===== src/rtl/alu_pkg.sv =====
// Shared definitions for the ALU and its operation sequencer: opcodes,
// sequencer state encoding and the divide-by-zero result pattern.
package alu_pkg;

   localparam logic [3:0] OP_ADD  = 4'h0;
   localparam logic [3:0] OP_SUB  = 4'h1;
   localparam logic [3:0] OP_MUL  = 4'h2;
   localparam logic [3:0] OP_DIV  = 4'h3;
   localparam logic [3:0] OP_SHL  = 4'h4;
   localparam logic [3:0] OP_SHR  = 4'h5;
   localparam logic [3:0] OP_ROL  = 4'h6;
   localparam logic [3:0] OP_ROR  = 4'h7;
   localparam logic [3:0] OP_AND  = 4'h8;
   localparam logic [3:0] OP_OR   = 4'h9;
   localparam logic [3:0] OP_XOR  = 4'hA;
   localparam logic [3:0] OP_NOR  = 4'hB;
   localparam logic [3:0] OP_NAND = 4'hC;
   localparam logic [3:0] OP_XNOR = 4'hD;
   localparam logic [3:0] OP_GT   = 4'hE;
   localparam logic [3:0] OP_EQ   = 4'hF;

   typedef enum logic [1:0] {
      IDLE = 2'd0,
      EXEC = 2'd1,
      DONE = 2'd2
   } seq_state_t;

   // Reported in place of the ALU output when dividing by zero.
   localparam logic [7:0] DIV0_RESULT = 8'hFF;

endpackage


===== src/rtl/alu_op_sequencer.sv =====
// Sequences one operation at a time onto the shared combinational ALU:
// accept a request, drive registered operands for one cycle, capture the
// result (or the divide-by-zero pattern) and hold it until it is consumed.
module alu_op_sequencer
   import alu_pkg::*;
#(
   parameter int unsigned DATA_W = 4,
   parameter int unsigned SEL_W  = 4,
   parameter int unsigned CNT_W  = 8
) (
   input  logic                clk,
   input  logic                rst,
   input  logic                in_valid,
   output logic                in_ready,
   input  logic [SEL_W-1:0]    in_op,
   input  logic [DATA_W-1:0]   in_a,
   input  logic [DATA_W-1:0]   in_b,
   input  logic                in_chain,
   output logic [DATA_W-1:0]   alu_a,
   output logic [DATA_W-1:0]   alu_b,
   output logic [SEL_W-1:0]    alu_sel,
   input  logic [2*DATA_W-1:0] alu_out,
   input  logic                alu_carry,
   output logic                res_valid,
   input  logic                res_ready,
   output logic [2*DATA_W-1:0] res_data,
   output logic                res_carry,
   output logic                res_err,
   output logic [CNT_W-1:0]    op_count
);

   seq_state_t        state;
   // Only the low half of a result can ever be chained back in as operand A.
   logic [DATA_W-1:0] last_res;
   logic              div_by_zero;

   // Guard looks at the registered operands the ALU is currently evaluating.
   always_comb begin
      div_by_zero = (alu_sel == SEL_W'(OP_DIV)) && (alu_b == '0);
   end

   // Request/result FSM with operand, result, chaining and counter registers.
   always_ff @(posedge clk) begin
      if (rst) begin
         state     <= IDLE;
         in_ready  <= 1'b1;  // IDLE always advertises ready, including out of reset
         alu_a     <= '0;
         alu_b     <= '0;
         alu_sel   <= '0;
         res_valid <= 1'b0;
         res_data  <= '0;
         res_carry <= 1'b0;
         res_err   <= 1'b0;
         op_count  <= '0;
         last_res  <= '0;
      end else begin
         unique case (state)
            IDLE: begin
               if (in_valid) begin
                  alu_sel  <= in_op;
                  alu_b    <= in_b;
                  alu_a    <= in_chain ? last_res : in_a;
                  in_ready <= 1'b0;
                  state    <= EXEC;
               end
            end
            EXEC: begin
               if (div_by_zero) begin
                  res_data  <= (2*DATA_W)'(DIV0_RESULT);
                  res_carry <= 1'b0;
                  res_err   <= 1'b1;
               end else begin
                  res_data  <= alu_out;
                  res_carry <= alu_carry;
                  res_err   <= 1'b0;
               end
               res_valid <= 1'b1;
               state     <= DONE;
            end
            DONE: begin
               // in_ready only rises after the handoff edge, so no same-cycle accept.
               if (res_ready) begin
                  last_res  <= res_data[DATA_W-1:0];
                  op_count  <= op_count + CNT_W'(1);
                  res_valid <= 1'b0;
                  in_ready  <= 1'b1;
                  state     <= IDLE;
               end
            end
            default: begin
               res_valid <= 1'b0;
               in_ready  <= 1'b1;
               state     <= IDLE;
            end
         endcase
      end
   end

endmodule


===== config.mk =====
export PLATFORM = asap7
export DESIGN_NAME = alu_op_sequencer
export DESIGN_NICKNAME = d
export VERILOG_FILES = /design/src/rtl/alu_pkg.sv /design/src/rtl/alu_op_sequencer.sv
export SDC_FILE = /design/constraint.sdc
export NUM_CORES = 1
export LEC_CHECK = 0
export BUFFER_PORTS_ARGS = -buffer_cell BUFx4_ASAP7_75t_R
export CAP_MARGIN = 10
export CORE_MARGIN = 1
export CORE_UTILIZATION = 30
export CORNER = TC
export DETAILED_ROUTE_END_ITERATION = 8
export PLACE_DENSITY = 0.63
export SYNTH_ARGS = -nofsm -noshare
export SYNTH_HDL_FRONTEND = slang
export SYNTH_SLANG_ARGS = --single-unit

===== constraint.sdc =====
# times in ps, capacitances in fF
create_clock -name clk -period 595 [get_ports clk]
set_input_delay 29.75 -clock clk [delete_from_list [all_inputs] [get_ports clk]]
set_output_delay 29.75 -clock clk [all_outputs]
set_load 0.5 [all_outputs]

==> flow_summary.ini <==
[floorplan]
placement_rows = 32
dieArea_um2 = 120
design.core.area_um2 = 77.0
start_util = 0.312
die_w_um = 10.9
chipHeight_um = 10.9
io_pins = 58

[setup_path]
worst_ep_required_time_ps = 648
r2r_slack_ps = 320
crit_path_start = state[1]
critical-path-slowest-cell = DFFHQNx1
crit_end = alu_b[1]
slowest_delay_ps = 105
critPathArrivalTime_ps = 328
critPathCaptureType = flip-flop
r2r_start = state[1]
r2r.worst_path.cells = 4
r2r_end = alu_b[1]
crit_fanout = 17
path_class = flip-flop to flip-flop
cp_cell_sequence = INVx1, OR3x1, OR2x2, OA211x2
startpoint_type = flip-flop

[sta]
fin_crit_sh = 0.462
tightest_slew_ps = 202
final_max_slew_viol_count = 0
min_period_ps = 275
fin_tns_setup_ps = 0
rsz0062_at_grt = no
hold_viol_final = 0
fin_worst_skew_ps = 5.82
fmax_ghz = 3.63
maxSlewHeadroom = 0.368
setup_viol = 0

[global_route]
grt_use_total = 0.0504
grt_pass1_wl_um = 772
grt-ovfl-total = 0
grt_pass1_vias = 1708
grt_max_degree = 35

[detailed_routing]
drtIter0Drc = 32
vias = 1738
first_pass_iters = 3
ant_nets = 0
wl_per_cell_um = 1.56
drt-vias-per-instance = 5.64
wl_um = 481
drc_errors = 0

[logic_synthesis]
syn_area_um2 = 24.0
postSynthAreaPerCell_um2 = 0.128
syn_inst = 188
synth_warnings = 1
ys_seq_area_frac = 0.462
synth.distinct_cells = 25
synth_seq_cells = 38
syn_nets = 214

[clock_network]
cts_buffers = 5
cts_max_level = 2
cts_root_buffer = BUFx2
clockBufferDepth = 2
insertion_delay_ps = 54
ctsResizeCount = 0
path_clk_slew_ps = 35
clock_sinks = 38
cts_tree = done

[hold_path]
hold-path-cell-count = 3
hold_path_class = input port to flip-flop

[placement]
routabilityCongestion = 0.494
hpwl_um = 363
io_buffer_count = 57

[finish]
final_core_util = 0.413
nNetsFinal = 269
final_cell_mix = 57 x BUFx4, 42 x INVx1, 38 x DFFHQNx1, 26 x OA211x2, 13 x AO21x1
drive_above_1_share = 0.463
antenna_cells = 0
areaGrowthSynthToFinish_pct = 32.4
final_common_cell = BUFx4

[pwr]
p_per_area_nw_per_um2 = 5080
ir_worst_vdd_v = 0.00118
p_leak_nw = 30.0

[run]
maxCapViolations = 0

[run_status]
outcome = finished, final reports clean
[synthesized netlist by cell type]
| master | number | area [µm²] |
|---|---|---|
| BUFx6f | 1 | 0.146 |
| AO21x1 | 13 | 1.14 |
| AND5x1 | 3 | 0.350 |
| AO21x2 | 1 | 0.102 |
| BUFx3 | 1 | 0.0875 |
| OR4x1 | 2 | 0.204 |
| NAND2x1 | 9 | 0.787 |
| BUFx2 | 8 | 0.583 |
| AO32x1 | 1 | 0.117 |
| DFFHQNx1 | 38 | 11.1 |
| OR3x1 | 3 | 0.262 |
| OA211x2 | 26 | 3.03 |
| AOI211x1 | 4 | 0.700 |
| AOI21x1 | 2 | 0.233 |
| AO22x1 | 2 | 0.262 |
| AND2x2 | 5 | 0.437 |
| NOR2x1 | 5 | 0.437 |
| OR5x1 | 1 | 0.117 |
| OAI21x1 | 2 | 0.233 |
| OR2x2 | 11 | 0.962 |
| AND3x2 | 2 | 0.204 |
| AND3x1 | 3 | 0.262 |
| XNOR2x2 | 2 | 0.321 |
| AND4x1 | 1 | 0.102 |
| INVx1 | 42 | 1.84 |
[flip-flops by register name (all words and copies together) (netlist names)]
| name | flops |
|---|---|
| alu_a | 4 |
| res_valid | 1 |
| alu_b | 4 |
| res_data | 8 |
| res_err | 1 |
| res_carry | 1 |
| last_res | 4 |
| op_count | 8 |
| state | 2 |
| alu_sel | 4 |
| in_ready | 1 |
[kinds of logic after synthesis]
group | synth area share
AOI/OAI and AO/OA | 0.242
xor gates and xnor gates | 0.0134
buffers and inverters | 0.111
DFF | 0.462
and+or+nand+nor | 0.172
[timing repair]
| item | in CTS | in global routing |
|---|---|---|
| hold buffers | 1 | 0 |
| endpoints found under the hold margin | 5 | 0 |
| setup buffers | 0 | 0 |
[worst max-delay path: cells and delay by family, from the launching register on]
kind                   cells  cell delay (ps)
AO/OA/AOI/OAI              1               35
buffers and inverters      1               29
flip-flops                 1              105
AND/OR/NAND/NOR            2              104
[report_power, final]
group / switching [mW] / internal [mW] / total [mW]
registers: 0.00287 / 0.0810 / 0.0839
logic: 0.0107 / 0.0180 / 0.0288
clock network: 0.0256 / 0.0233 / 0.0489
[how the worst min path moves through the flow]
stage                     startpoint       end  slack (ps)
after floorplan            res_ready  state[1]          43
after global placement           rst  state[1]          58
after detailed placement         rst  state[1]          58
after CTS                  res_ready  state[1]           5
after global routing       res_ready  state[1]           4
final                      res_ready  state[1]           8
[per-layer routing]
| metal | up-vias | part of all wire | wire length (µm) | GRT usage |
|---|---|---|---|---|
| M1 | 732 | - | - | - |
| M2 | 876 | 0.45 | 218 | 0.118 |
| M3 | 101 | 0.39 | 189 | 0.0808 |
| M4 | 29 | 0.10 | 48 | 0.0276 |
| M5 | 0 | 0.050 | 24 | 0.0245 |
| M6 | 0 | 0 | 0 | 0 |
| M7 | - | 0 | 0 | 0 |
[final cells by class]
class                      count  area, µm²
fill                         406       45.2
timing repair buffer          58       5.89
sequential                    38       11.1
multi-input combinational     98       10.3
inverter                      42       1.84
tap                           64       1.87
clock inverter                 1     0.0729
clock buffer                   7      0.773
[stage by stage]
stage	hold WS, ps	instance area (µm²)	setup slack, ps	cells	total power [mW]
floorplan	42.6	24.0	379	188	0.104
global placement	57.5	30.9	326	299	0.116
detailed placement	57.5	30.9	323	299	0.116
CTS	4.97	31.8	321	308	0.163
global route	4.32	31.8	308	308	0.167
finish	7.50	31.8	320	308	0.162
Note: power is estimated with default switching activity, not from simulation.
